$ cat config.mk
export PLATFORM = asap7
export DESIGN_NAME = operand_fetch
export DESIGN_NICKNAME = d
export VERILOG_FILES = /design/src/rtl/mcu51_pkg.sv /design/src/rtl/bit_addr_map.sv /design/src/rtl/operand_fetch.sv
export SDC_FILE = /design/constraint.sdc
export NUM_CORES = 1
export LEC_CHECK = 0
export BUFFER_PORTS_ARGS = -buffer_cell BUFx2_ASAP7_75t_R
export CAP_MARGIN = 0
export CORE_MARGIN = 1
export CORE_UTILIZATION = 43
export CORNER = BC
export CTS_BUF_LIST = BUFx4_ASAP7_75t_R BUFx8_ASAP7_75t_R
export DETAILED_ROUTE_END_ITERATION = 8
export GPL_ROUTABILITY_DRIVEN = 0
export PLACE_DENSITY = 0.75
export SLEW_MARGIN = 25
export SYNTH_ARGS = -nofsm -noshare
export SYNTH_HDL_FRONTEND = slang
export SYNTH_SLANG_ARGS = --single-unit
$ cat constraint.sdc
# times in ps, capacitances in fF
create_clock -name clk -period 216 [get_ports clk]
set_input_delay 43.2 -clock clk [delete_from_list [all_inputs] [get_ports clk]]
set_output_delay 43.2 -clock clk [all_outputs]
set_load 10 [all_outputs]
$ cat src/rtl/mcu51_pkg.sv
// Shared definitions for the 8051 operand fetch stage: addressing-mode
// encodings, well-known SFR addresses and the fetch FSM state encoding.
package mcu51_pkg;

  // Source addressing modes as delivered by the decoder
  typedef enum logic [2:0] {
    SRC_NONE = 3'd0,
    SRC_IMM  = 3'd1,
    SRC_DIR  = 3'd2,
    SRC_IND  = 3'd3,
    SRC_REG  = 3'd4,
    SRC_BIT  = 3'd5
  } src_mode_e;

  // Operand fetch sequencer states
  typedef enum logic [2:0] {
    ST_IDLE   = 3'd0,
    ST_RD_PTR = 3'd1,
    ST_WT_PTR = 3'd2,
    ST_RD_DAT = 3'd3,
    ST_WT_DAT = 3'd4,
    ST_HOLD   = 3'd5
  } fetch_state_e;

  // SFRs whose live values arrive on dedicated inputs, so no RAM read is needed
  localparam logic [7:0] SFR_ACC = 8'hE0;
  localparam logic [7:0] SFR_B   = 8'hF0;
  localparam logic [7:0] SFR_PSW = 8'hD0;

  // First byte of the bit-addressable internal RAM area
  localparam logic [7:0] BIT_AREA_BASE = 8'h20;

  // Encodings 6 and 7 are unused by the decoder and behave like NONE
  function automatic src_mode_e decode_src_mode(input logic [2:0] raw);
    case (raw)
      3'd1, 3'd2, 3'd3, 3'd4, 3'd5: return src_mode_e'(raw);
      default:                      return SRC_NONE;
    endcase
  endfunction

  // Byte address of register R<idx> in the bank selected by PSW.RS1:RS0
  function automatic logic [7:0] bank_reg_addr(input logic [7:0] psw,
                                               input logic [2:0] idx);
    return {3'b000, psw[4:3], idx};
  endfunction

endpackage

$ cat src/rtl/bit_addr_map.sv
// Maps an 8051 bit address onto the byte that holds it. Bit addresses
// below 0x80 live in the 0x20..0x2F RAM area; the rest are bits of the
// SFRs whose address is a multiple of 8.
module bit_addr_map
  import mcu51_pkg::*;
(
  input  logic [7:0] bit_addr,
  output logic [7:0] byte_addr,
  output logic [2:0] bit_index,
  output logic       is_sfr
);

  // Pure address arithmetic, no state
  always_comb begin
    bit_index = bit_addr[2:0];
    is_sfr    = bit_addr[7];
    if (bit_addr[7]) begin
      byte_addr = {bit_addr[7:3], 3'b000};
    end else begin
      byte_addr = BIT_AREA_BASE + {4'b0000, bit_addr[6:3]};
    end
  end

endmodule

$ cat src/rtl/operand_fetch.sv
// Operand fetch stage of the 8051 core. Takes one decoded instruction,
// resolves its source operand (immediate, direct, register, indirect or
// bit addressing) through a 1-cycle RAM/SFR read port, and presents the
// operands to execute under a valid/ready handshake.
module operand_fetch
  import mcu51_pkg::*;
#(
  parameter int RAM_LAT = 1
) (
  input  logic       clk,
  input  logic       rst_n,
  input  logic       flush,
  input  logic       in_valid,
  output logic       in_ready,
  input  logic [7:0] instruction_in,
  input  logic [7:0] operand_in,
  input  logic [2:0] src_mode,
  input  logic [3:0] alu_op_in,
  input  logic [7:0] acc_in,
  input  logic [7:0] b_reg_in,
  input  logic [7:0] psw_in,
  output logic       ram_rd_en,
  output logic [7:0] ram_addr,
  output logic       ram_sfr,
  input  logic [7:0] ram_rdata,
  output logic       out_valid,
  input  logic       out_ready,
  output logic [7:0] a_data,
  output logic [7:0] b_data,
  output logic [2:0] bit_location,
  output logic [3:0] alu_op,
  output logic [7:0] instruction,
  output logic [7:0] psw_out,
  output logic [7:0] operand_addr
);

  // The WT_* states assume read data arrives exactly one cycle after the strobe
  if (RAM_LAT != 1) begin : g_bad_ram_lat
    $error("operand_fetch only supports RAM_LAT == 1");
  end

  fetch_state_e state_q;
  fetch_state_e state_d;
  src_mode_e    mode;

  logic       accept;
  logic       load_ptr;
  logic       load_data;

  logic [7:0] bit_byte_addr;
  logic [2:0] bit_idx;
  logic       bit_sfr;

  fetch_state_e res_next;
  logic [7:0]   res_b;
  logic [7:0]   res_op_addr;
  logic [2:0]   res_bit;
  logic         res_rd_load;
  logic [7:0]   res_rd_addr;
  logic         res_rd_sfr;

  assign mode = decode_src_mode(src_mode);

  bit_addr_map u_bit_map (
    .bit_addr  (operand_in),
    .byte_addr (bit_byte_addr),
    .bit_index (bit_idx),
    .is_sfr    (bit_sfr)
  );

  // Work out, from the instruction on the inputs, everything captured on accept
  always_comb begin
    res_next    = ST_HOLD;
    res_b       = 8'h00;
    res_op_addr = 8'h00;
    res_bit     = 3'd0;
    res_rd_load = 1'b0;
    res_rd_addr = 8'h00;
    res_rd_sfr  = 1'b0;
    case (mode)
      SRC_IMM: begin
        res_b = operand_in;
      end
      SRC_DIR: begin
        res_op_addr = operand_in;
        if (operand_in == SFR_ACC) begin
          res_b = acc_in;
        end else if (operand_in == SFR_B) begin
          res_b = b_reg_in;
        end else if (operand_in == SFR_PSW) begin
          res_b = psw_in;
        end else begin
          res_next    = ST_RD_DAT;
          res_rd_load = 1'b1;
          res_rd_addr = operand_in;
          res_rd_sfr  = operand_in[7];
        end
      end
      SRC_REG: begin
        res_next    = ST_RD_DAT;
        res_rd_load = 1'b1;
        res_rd_addr = bank_reg_addr(psw_in, instruction_in[2:0]);
        res_op_addr = bank_reg_addr(psw_in, instruction_in[2:0]);
      end
      SRC_BIT: begin
        res_next    = ST_RD_DAT;
        res_rd_load = 1'b1;
        res_rd_addr = bit_byte_addr;
        res_rd_sfr  = bit_sfr;
        res_op_addr = bit_byte_addr;
        res_bit     = bit_idx;
      end
      SRC_IND: begin
        // The pointer register is always read from IRAM; the final
        // operand address is only known once the pointer comes back.
        res_next    = ST_RD_PTR;
        res_rd_load = 1'b1;
        res_rd_addr = bank_reg_addr(psw_in, {2'b00, instruction_in[0]});
      end
      default: begin
        res_b = 8'h00;
      end
    endcase
  end

  // State register; reset aborts any fetch in progress
  always_ff @(posedge clk or negedge rst_n) begin
    if (!rst_n) begin
      state_q <= ST_IDLE;
    end else begin
      state_q <= state_d;
    end
  end

  // Next-state sequencing and datapath load strobes; flush overrides everything
  always_comb begin
    state_d   = state_q;
    accept    = 1'b0;
    load_ptr  = 1'b0;
    load_data = 1'b0;
    if (flush) begin
      state_d = ST_IDLE;
    end else begin
      case (state_q)
        ST_IDLE: begin
          if (in_valid) begin
            accept  = 1'b1;
            state_d = res_next;
          end
        end
        ST_RD_PTR: state_d = ST_WT_PTR;
        ST_WT_PTR: begin
          load_ptr = 1'b1;
          state_d  = ST_RD_DAT;
        end
        ST_RD_DAT: state_d = ST_WT_DAT;
        ST_WT_DAT: begin
          load_data = 1'b1;
          state_d   = ST_HOLD;
        end
        ST_HOLD: begin
          if (out_ready) begin
            state_d = ST_IDLE;
          end
        end
        default: state_d = ST_IDLE;
      endcase
    end
  end

  assign in_ready  = (state_q == ST_IDLE);
  assign out_valid = (state_q == ST_HOLD);
  assign ram_rd_en = (state_q == ST_RD_PTR) || (state_q == ST_RD_DAT);

  // Read port address: set on accept, then retargeted to the pointer for @Ri
  always_ff @(posedge clk or negedge rst_n) begin
    if (!rst_n) begin
      ram_addr <= 8'h00;
      ram_sfr  <= 1'b0;
    end else if (accept && res_rd_load) begin
      ram_addr <= res_rd_addr;
      ram_sfr  <= res_rd_sfr;
    end else if (load_ptr) begin
      ram_addr <= ram_rdata;
      ram_sfr  <= 1'b0;
    end
  end

  // Execute-facing operand registers, held steady while waiting in HOLD
  always_ff @(posedge clk or negedge rst_n) begin
    if (!rst_n) begin
      a_data       <= 8'h00;
      b_data       <= 8'h00;
      bit_location <= 3'd0;
      alu_op       <= 4'h0;
      instruction  <= 8'h00;
      psw_out      <= 8'h00;
      operand_addr <= 8'h00;
    end else if (accept) begin
      a_data       <= acc_in;
      b_data       <= res_b;
      bit_location <= res_bit;
      alu_op       <= alu_op_in;
      instruction  <= instruction_in;
      psw_out      <= psw_in;
      operand_addr <= res_op_addr;
    end else if (load_ptr) begin
      operand_addr <= ram_rdata;
    end else if (load_data) begin
      b_data       <= ram_rdata;
    end
  end

endmodule

# Word level (Yosys, flattened, before mapping)
# Index checks and enable logic that the tools add are counted.
[word_totals]
out_inout_bits = 59
regBits = 59
inputBits = 60
word_cells = 86
[classes]
n_reduce_logical = 11
eq_ne = 21
n_mux = 43
addsub = 1
[op_table]
columns = ["cell", "n"]
rows = [
  ["$mux 8", 13],
  ["$pmux 8 s4", 1],
  ["$eq 8x8->1 const B", 3],
  ["$mux 3", 8],
  ["$pmux 8 s3", 1],
  ["$eq 3x2->1 const B", 6],
  ["$eq 3x3->1 const B", 6],
  ["$pmux 3 s6", 1],
  ["$pmux 8 s2", 1],
  ["$mux 1", 15],
  ["$eq 3x1->1 const B", 3],
  ["$pmux 3 s3", 1],
  ["$add 6x4->7 const A", 1],
  ["$reduce_bool 2->1", 3],
  ["$reduce_or 5->1", 1],
  ["$pmux 1 s2", 2],
  ["$reduce_and 2->1", 2],
  ["$logic_not 3->1", 1],
  ["$ne 3x2->1 const B", 1],
  ["$ne 3x3->1 const B", 1],
  ["$reduce_or 3->1", 1],
  ["$ne 2x2->1 const B", 1],
  ["$reduce_or 2->1", 1],
  ["$logic_and 1x1->1", 1],
  ["$logic_or 1x1->1", 1],
]

# Logic depth before layout (Yosys ltp)
# Gate-level depths: netlist of the first run.
[depth]
word_depth = 9
mapped_depth = 8
ltp_nobuf = 5

# Hierarchy
# Synthesis of the first run repeated with hierarchy kept, for this count alone.
[unflattened]
hier_cells = 371
hier_area_um2 = 49.557
[modules_own_cells]
columns = ["mod", "cells_each", "area_per_inst_um2", "instances", "seq_area_each_um2"]
rows = [
  ["operand_fetch", 357, 48.362, 1, 22.366],
  ["bit_addr_map", 14, 1.196, 1, 0.000],
]

# Worst setup path after synthesis of the first run
# Ideal clock, no wire load.
[synth_path]
path_kind = "reg-to-reg"
startpoint = "register state_q[2]"
endpoint = "register ram_addr[6]"
path_buffers = 1
period_less_slack_ps = 187.6
arrival_time_ps = 172.9
path_stages_with_launch = 7
setup_slack_ps = 28.4
required_ps = 201.2
cell_sequence = "DFFASRHQNx1 > AND2x4 > AND4x1 > BUFx3 > OA211x2 > AO32x1 > OA21x2"
[synth_via]
elab_chain_cells = 5
elab_cells_between_ends = 9
[synth_rtl]
columns = ["item", "line_no", "rtl"]
rows = [
  ["start, declared", "operand_fetch.sv:42", "fetch_state_e state_q;"],
  ["start signal, assigned", "operand_fetch.sv:131", "state_q <= state_d;"],
  ["$logic_not 3->1", "operand_fetch.sv:144", "case (state_q)"],
  ["$mux 1", "operand_fetch.sv:144", ""],
  ["$mux 1", "operand_fetch.sv:141", "if (flush) begin"],
  ["$logic_and 1x1->1", "operand_fetch.sv:180", "end else if (accept && res_rd_load) begin"],
  ["$mux 8 / $reduce_bool 2->1 (equally long branches)", "-", ""],
  ["end signal, assigned", "operand_fetch.sv:181", "ram_addr <= res_rd_addr;"],
  ["end signal, assigned", "operand_fetch.sv:184", "ram_addr <= ram_rdata;"],
  ["end, declared", "operand_fetch.sv:23", "output logic [7:0] ram_addr,"],
]
# Parallel ways exist; a longest one is shown, timed or not.
# A chain may end at the register's enable or synchronous reset.

# Final worst setup path of the first run
[layout_path]
startpoint = "register state_q[2]"
endpoint = "register b_data[2]"
[layout_via]
elab_chain_cells = 5
elab_cells_between_ends = 13
[layout_rtl]
columns = ["item", "line_no", "rtl"]
rows = [
  ["$eq 3x2->1 (tied with other cells)", "operand_fetch.sv:144", ""],
  ["$mux 1", "operand_fetch.sv:144", ""],
  ["$mux 1", "operand_fetch.sv:141", ""],
  ["$ne 2x2->1 (no source line) / $reduce_bool 2->1 (equally long branches)", "-", ""],
  ["$reduce_and 2->1 (no source line)", "-", ""],
  ["end signal, assigned", "operand_fetch.sv:201", "b_data <= res_b;"],
  ["end signal, assigned", "operand_fetch.sv:210", "b_data <= ram_rdata;"],
  ["end, declared", "operand_fetch.sv:29", "output logic [7:0] b_data,"],
]
# Parallel ways exist; a longest one is shown, timed or not.

==> results.toml, run 1 <==
[worst_setup_path]
reg2reg_from = "state_q[2]"
crit_family = "simple AND/OR/NAND/NOR gates"
worstPathMaxFanout = 17
crit_cells = 7
crit_required_ps = 248
r2r_slack_ps = 8
ff2ff_path_depth = 7
critPathBufInv = 2
worst_path_most_repeated_cell = "BUFx3"
cp_slowest_cell = "DFFASRHQNx1"
startpoint = "state_q[2]"
crit_end = "b_data[2]"
max_stage_delay_ps = 45
crit_path_start_kind = "flip-flop"
worstPathArrival_ps = 240
worstPathCellList = "BUFx3, AND2x4, AND4x1, BUFx3, AND3x1, AO211x2, OA21x2"
end_kind = "flip-flop"
path_class = "flip-flop to flip-flop"
worstReg2RegEnd = "b_data[2]"

[sta]
slew_violations = 0
tns_ps = 0
clock-skew-final_ps = 2.96
setup_slack_ps = 8.08
rsz0062_at_grt = "no"
slew-limit-headroom_pct = 66.7
hold_viol = 0
finalSetupViolCount = 0
tightest_slew_ps = 107
fin_crit_ps = 208
fin_crit_sh_pct = 96.3
max_freq_mhz = 4810

[yosys]
synth-async-reset-ratio_pct = 100
yosysTopAreaCellShare_pct = 42.8
synth_cell_types = 38
synth_flop_cell = "DFFASRHQNx1"
yosys.area.top_type = "DFFASRHQNx1"
yosysWarnings = 1
synth_area_um2 = 52.2
ys_seq_elements = 59
yosysMostFrequentCell = "INVx1"
synth_area_per_cell_um2 = 0.133
ys_seq_area_share_pct = 42.8
netlist_instances = 393
synth_common_cells = "INVx1, DFFASRHQNx1, AO21x1"
yosys-top-cells-area = "DFFASRHQNx1, AO21x1, AND2x2"

[floorplan]
die_w_um = 13.0
fp-row-count = 40
die_y_um = 13.0
core_um2 = 118
io-pin-count = 119
dieArea_um2 = 169
initial_core_util_pct = 44.1

[place]
place_hpwl_um = 1050
preCtsSetupSlack_ps = 11.1
port-buffer-count = 118
placed_cell_area_um2 = 65.5

[pwr]
peakVddDrop_mv = 16.1
switching_share_pct = 49.1
p_leak_nw = 34.2
power_frac_clock_pct = 12.1
total_power_w = 0.00269
p_int_w = 0.00137
p_seq_share_pct = 28.2
power_density_nw_per_um2 = 39800
p_sw_w = 0.00132
comb_power_share_pct = 59.7

[clock_network]
cts_buffers = 9
clock_sinks = 59
clock_tree.root_cell = "BUFx4"
clkTransAtPathRegs_ps = 16
tritoncts = "built"
clk_latency_ps = 46
cts_hold_buf = 0
cts_max_level = 3
clockBufferDepth = 2

[global_route]
grt_max_degree = 35
grt_remaining_overflow = 0
track_usage_pct = 9.56
grt_pass1_wl_um = 2040
grt_pass1_vias = 4310

[detailed_routing]
vias = 4344
wl_um = 1300
wl_per_cell_um = 1.95
first_iter_violations = 141
ant_nets = 0
drtPass1Iterations = 4
drc = 0
viasPerCell = 6.50

[cells_and_area]
nets = 643
stdcell_area_um2 = 67.6
final.fill_count = 691
utilization_pct = 57.1
area_growth_pct = 29.6
layout-drive-gt1-share_pct = 43.9
antennaDiodeCount = 0

[hold_path]
hold_class = "input pin to asynchronous set/reset pin"

[outcome]
outcome = "completed"

[run]
drv_cap = 0
-- how the worst min path moves through the flow --
stage | from | end | slack, ps | cells after the start
finish | rst_n | a_data[5] | 6 | 1
global route | rst_n | a_data[5] | 4 | 1
CTS | rst_n | a_data[5] | 9 | 1
detailed placement | ram_addr[7] | ram_addr[7] | 39 | 1
global placement | ram_sfr | ram_sfr | 39 | 1
floorplan | rst_n | a_data[0] | 26 | 0
-- routing by layer --
layer	track usage, %	vias to the layer above	wire [µm]
M1	-	1649	-
M2	20.4	2293	444
M3	19.0	303	628
M4	3.90	97	148
M5	3.76	2	82
M6	0	0	0
M7	0	-	0
-- kinds of logic after synthesis --
| family | after synthesis | synth area share (%) |
|---|---|---|
| xor gates and xnor gates | 2 | 0.642 |
| other | 1 | 0.0838 |
| and+or+nand+nor | 117 | 20.5 |
| DFF | 59 | 42.8 |
| AOI/OAI and AO/OA | 123 | 26.3 |
| buffers and inverters | 91 | 9.64 |
-- power by group through the flow --
| stage | Clock, W | Sequential, W | Combinational [W] |
|---|---|---|---|
| after CTS | 0.000328 | 0.000763 | 0.00161 |
| after floorplan | 0 | 0.000761 | 0.00127 |
| after detailed placement | 0 | 0.000775 | 0.00159 |
| after global routing | 0.000342 | 0.000770 | 0.00166 |
| final | 0.000325 | 0.000759 | 0.00161 |
| after global placement | 0 | 0.000771 | 0.00159 |
-- cell type report --
cell class                 count  area [µm²]  share of cell area (%)
tie                           59        2.58                    3.82
multi-input combinational    242        24.8                    36.6
sequential                    59        22.4                    33.1
clock buffer                  12        1.44                    2.13
clock inverter                 4       0.277                   0.410
inverter                      72        3.22                    4.76
tap                           80        2.33                    3.45
timing repair buffer         140        10.6                    15.7
-- layout by cell type (no fill, tap or decap), types with 3 or more instances in the layout --
master / Yosys / routed
OAI21x1: 4 / 4
OR2x2: 10 / 10
INVx2: 1 / 4
DFFASRHQNx1: 59 / 59
BUFx3: 4 / 22
NOR2x1: 6 / 6
OA211x2: 7 / 7
OR3x1: 5 / 5
AND3x1: 19 / 19
NAND2x1: 13 / 13
AO22x1: 16 / 16
AO21x1: 50 / 50
AND2x2: 47 / 47
BUFx2: 9 / 116
BUFx4: 0 / 9
AO32x1: 5 / 5
TIEHIx1: 1 / 59
AO221x1: 7 / 7
OA21x2: 23 / 23
OR5x1: 3 / 3
BUFx8: 0 / 3
INVx1: 70 / 69
AND4x1: 6 / 6
-- flip-flops by register name, summed over array words and instances (netlist names) --
signal / flops
a_data: 8
b_data: 8
instruction: 8
operand_addr: 8
psw_out: 8
ram_addr: 8
alu_op: 4
bit_location: 3
state_q: 3
ram_sfr: 1
-- per-stage QoR --
step / instances / hold WS [ps]
5_1_grt: 668 / 4.06
3_5_place_dp: 648 / 38.6
2_1_floorplan: 451 / 26.3
6_report: 668 / 6.31
4_1_cts: 666 / 8.53
3_3_place_gp: 648 / 38.6
-- what timing repair did --
item                                    4_1_cts  5_1_grt
endpoints found under the setup margin        2        3
gates resized for setup                       0        4
setup buffers                                 2        2
Power figures use the tool's default switching activity.
==> run 2: changes to the inputs <==
Settings changed: CORE_ASPECT_RATIO from default to 1.4.
==> run 2 against run 1 <==
Compared with the run above: critical path type is now flip-flop to output pin; combinational power about the same; core utilization increased by 0.57 points; critical path depth decreased by 3; largest cell class unchanged; clock power decreased by 12%; sequential power about the same; worst setup slack got worse by 1.9 ps; non-clock buffer count decreased by 4; global-route usage about the same.
==> results.toml, run 2 (synthesized netlist as in run 1, its figures left out) <==
[outcome]
outcome = "completed"

[floorplan]
die_w_um = 11.3
fp-row-count = 47
core_um2 = 117
die_y_um = 15.0
io-pin-count = 119
initial_core_util_pct = 44.5
dieArea_um2 = 170

[run]
drv_cap = 0

[cells_and_area]
layout-drive-gt1-share_pct = 43.2
final_cell_mix = "BUFx2, INVx1, DFFASRHQNx1, TIEHIx1, AO21x1"
final.fill_count = 683
final_cells = 677
layout_commonest_cell = "BUFx2"
area_growth_pct = 29.5
antennaDiodeCount = 0
nets = 639
utilization_pct = 57.7
stdcell_area_um2 = 67.6

[worst_setup_path]
ff2ff_path_depth = 7
reg2reg_from = "state_q[0]"
cp_slowest_cell = "DFFASRHQNx1"
worstPathMaxFanout = 8
r2r_slack_ps = 12
critPathBufInv = 3
crit_path_start_kind = "flip-flop"
max_stage_delay_ps = 46
worstPathArrival_ps = 167
path_class = "flip-flop to output pin"
worstReg2RegEnd = "b_data[3]"
worstPathCellList = "BUFx3, INVx1, AND2x2, BUFx3"
end_kind = "output pin"
worst_path_most_repeated_cell = "BUFx3"
crit_required_ps = 173
crit_family = "buffers and inverters"

[pwr]
p_leak_nw = 33.9
peakVddDrop_mv = 9.31
power_density_nw_per_um2 = 39100

[sta]
max_freq_mhz = 4770
fin_crit_sh_pct = 97.1
tns_ps = 0
hold_viol = 0
slew-limit-headroom_pct = 66.9
slew_violations = 0
clock-skew-final_ps = 2.50
finalSetupViolCount = 0
tightest_slew_ps = 106
fin_crit_ps = 210

[clock_network]
tritoncts = "built"
cts_buffers = 9
cts_max_level = 3
clock_sinks = 59
clock_tree.root_cell = "BUFx4"
clkTransAtPathRegs_ps = 15
clockBufferDepth = 2
clk_latency_ps = 46

[detailed_routing]
vias = 4343
wl_per_cell_um = 1.93
drtPass1Iterations = 3
drc = 0
viasPerCell = 6.42
ant_nets = 0
first_iter_violations = 146
wl_um = 1310

[place]
place_hpwl_um = 1060
placed_cell_area_um2 = 66.0
dp_cells = 661
port-buffer-count = 118

[global_route]
grt_pass1_vias = 4105
grt_pass1_wl_um = 2030
grt_remaining_overflow = 0
grt_max_degree = 28
track_usage_pct = 9.57

[hold_path]
hold_class = "input pin to asynchronous set/reset pin"
run 2: cell types whose count changed in the layout (fill, tap and decap cells not counted), sizes merged:
cell,previous run,this run
INV,76,77
BUF,152,146
run 2: area by class of cell:
class                      instances  area [µm²]  share of cell area [%]
tap                               94        2.74                    4.06
tie                               59        2.58                    3.82
timing repair buffer             136        10.5                    15.5
sequential                        59        22.4                    33.1
multi-input combinational        242        24.8                    36.6
clock buffer                      10        1.09                    1.62
clock inverter                     5       0.350                   0.518
inverter                          72        3.21                    4.75
run 2: how the worst max path moves through the flow:
stage	startpoint	endpoint	slack (ps)	cells after the start
global placement	src_mode[1]	ram_addr[5]	16	6
detailed placement	src_mode[1]	ram_addr[7]	12	6
floorplan	state_q[2]	ram_addr[6]	28	6
global route	state_q[0]	out_valid	-0.3	4
CTS	state_q[0]	out_valid	0.6	4
finish	state_q[0]	ram_rd_en	6	4
run 2: repair_timing:
item / 4_1_cts / 5_1_grt
gates resized for setup: 0 / 4
setup buffers: 1 / 0
hold buffers: 0 / 0
cloned: 0 / 0
endpoints found under the setup margin: 1 / 2
run 2: power by group:
group          switching [W]  internal [W]
combinational        0.00108      0.000516
clock               0.000156      0.000130
sequential         0.0000822      0.000680
total                0.00132       0.00133
run 2: per-layer routing:
layer | routed length, µm | vias to the layer above | track usage [%]
M1 | - | 1639 | -
M2 | 426 | 2280 | 19.6
M3 | 646 | 325 | 19.2
M4 | 124 | 99 | 2.88
M5 | 111 | 0 | 5.45
M6 | 0 | 0 | 0
M7 | 0 | - | 0
run 2: per-stage QoR:
stage / setup slack, ps / hold WS, ps / total power, W
after floorplan: 28.4 / 26.3 / 0.00203
after global placement: 16.0 / 40.5 / 0.00236
after detailed placement: 12.0 / 40.9 / 0.00237
after CTS: 0.642 / 10.2 / 0.00265
after global routing: -0.254 / 9.56 / 0.00272
final: 6.21 / 9.13 / 0.00265
run 2: worst reg2reg max path, stage by stage (launching register included):
cell	delay, ps
DFFASRHQNx1	45
BUFx3	21
NAND2x1	10
OR4x1	40
BUFx6f	26
AO21x1	19
AO22x1	20
OA21x2	17
==> run 3: changes to the inputs <==
Settings changed: BUFFER_PORTS_ARGS -buffer_cell BUFx2_ASAP7_75t_R to -buffer_cell BUFx4_ASAP7_75t_R.
==> run 3 against run 2 <==
Compared with the run above: hold slack got worse by 8.6 ps; first-iteration DRC count is 21% lower; critical endpoint is now out_valid; largest power group unchanged; total power increased by 7.1%; critical path depth fell by 1; fmax shrank 0.34%; non-clock buffer count decreased by 4.
==> results.toml, run 3 (synthesized netlist as in run 1, its figures left out) <==
[global_route]
grt_pass1_vias = 4052
track_usage_pct = 9.73
grt_pass1_wl_um = 2060
top_usage_layer = "M2"
grtUsagem2_pct = 20.1
grt_remaining_overflow = 0
grt_max_degree = 60
grt_util_m4_pct = 2.85
m3_usage_pct = 19.2

[cells_and_area]
antennaDiodeCount = 0
utilization_pct = 60.4
area_growth_pct = 35.7
stdcell_area_um2 = 70.8
layout-drive-gt1-share_pct = 43.1
nets = 635
final_cell_mix = "BUFx4, INVx1, DFFASRHQNx1, TIEHIx1, AO21x1"
layout_commonest_cell = "BUFx4"

[worst_setup_path]
crit_required_ps = 173
crit_path_start_kind = "flip-flop"
crit_family = "flip-flops"
worstPathArrival_ps = 167
worstPathMaxFanout = 7
end_kind = "output pin"
worstPathCellList = "BUFx3, AND3x1, BUFx4"
max_stage_delay_ps = 53
critPathBufInv = 2
cp_slowest_cell = "DFFASRHQNx1"
path_class = "flip-flop to output pin"

[sta]
hold_slack_ps = 0.522
hold_viol = 0
slew_violations = 0
tightest_slew_ps = 170
rsz0062_at_grt = "no"
fin_crit_sh_pct = 97.5
finalSetupViolCount = 0
slew-limit-headroom_pct = 47.0
tns_ps = 0
max_freq_mhz = 4750
clock-skew-final_ps = 2.54
fin_crit_ps = 211

[floorplan]
dieArea_um2 = 170
initial_core_util_pct = 44.5
fp-row-count = 47
die_w_um = 11.3
core_um2 = 117
io-pin-count = 119
die_y_um = 15.0

[detailed_routing]
viasPerCell = 6.55
wl_per_cell_um = 1.98
ant_nets = 0
drtPass1Iterations = 4
first_iter_violations = 116
wl_um = 1330
drc = 0
vias = 4417

[clock_network]
clock_tree.root_cell = "BUFx4"
clockBufferDepth = 2
clk_latency_ps = 46
clock_sinks = 59
clkTransAtPathRegs_ps = 15
tritoncts = "built"
cts_max_level = 3
cts_buffers = 9

[run]
drv_cap = 0

[pwr]
total_power_w = 0.00283
peakVddDrop_mv = 9.60
power_density_nw_per_um2 = 40000
p_leak_nw = 37.4

[place]
port-buffer-count = 118
placed_cell_area_um2 = 68.9
place_hpwl_um = 1050

[outcome]
outcome = "completed"

[hold_path]
hold_class = "input pin to asynchronous set/reset pin"
-- run 3: changes by cell type in the layout (fill, tap and decap cells not counted), moves of 2 or more --
cell and change:
BUFx4 +118, BUFx2 -116, BUFx6f -2, BUFx8 +2, BUFx3 -4
-- run 3: layer usage --
layer | routed length, µm | vias up
M1 | - | 1633
M2 | 426 | 2327
M3 | 653 | 347
M4 | 137 | 110
M5 | 116 | 0
M6 | 0 | 0
M7 | 0 | -
-- run 3: report_power, final --
part / internal [W] / switching, W / total [W] / leakage [nW]
Sequential: 0.000680 / 0.0000812 / 0.000762 / 6.75
Combinational: 0.000660 / 0.00108 / 0.00174 / 29.3
Clock: 0.000169 / 0.000158 / 0.000327 / 1.32
-- run 3: path summary, 6_finish.rpt --
path	startpoint	endpoint	slack, ps	cells past startpoint
hold reg to reg	ram_sfr	ram_sfr	41	1
max in group asynchronous	rst_n	a_data[0]	159	1
hold / removal	rst_n	state_q[0]	0.5	1
min in group clk	ram_rdata[1]	ram_addr[1]	19	2
setup / recovery	state_q[1]	out_valid	5	3
setup reg to reg	state_q[2]	ram_addr[6]	10	7
-- run 3: stage by stage --
stage	std cells	setup WS, ps
floorplan	451	28.4
global route	674	0.567
detailed placement	656	12.1
global placement	656	15.6
finish	674	5.49
CTS	674	1.67
-- run 3: timing repair --
item                                    4_1_cts  5_1_grt
hold buffers                                  0        0
endpoints found under the setup margin        2        1
setup buffers                                 2        0
cloned                                        0        0
resized for setup                             0        1
-- run 3: area by class of cell --
type                       instances  area [µm²]
fill                             674        46.3
multi-input combinational        242        24.8
sequential                        59        22.4
timing repair buffer             132        13.4
inverter                          72        3.22
tap                               94        2.74
tie                               59        2.58
clock buffer                      12        1.44
clock inverter                     4       0.277
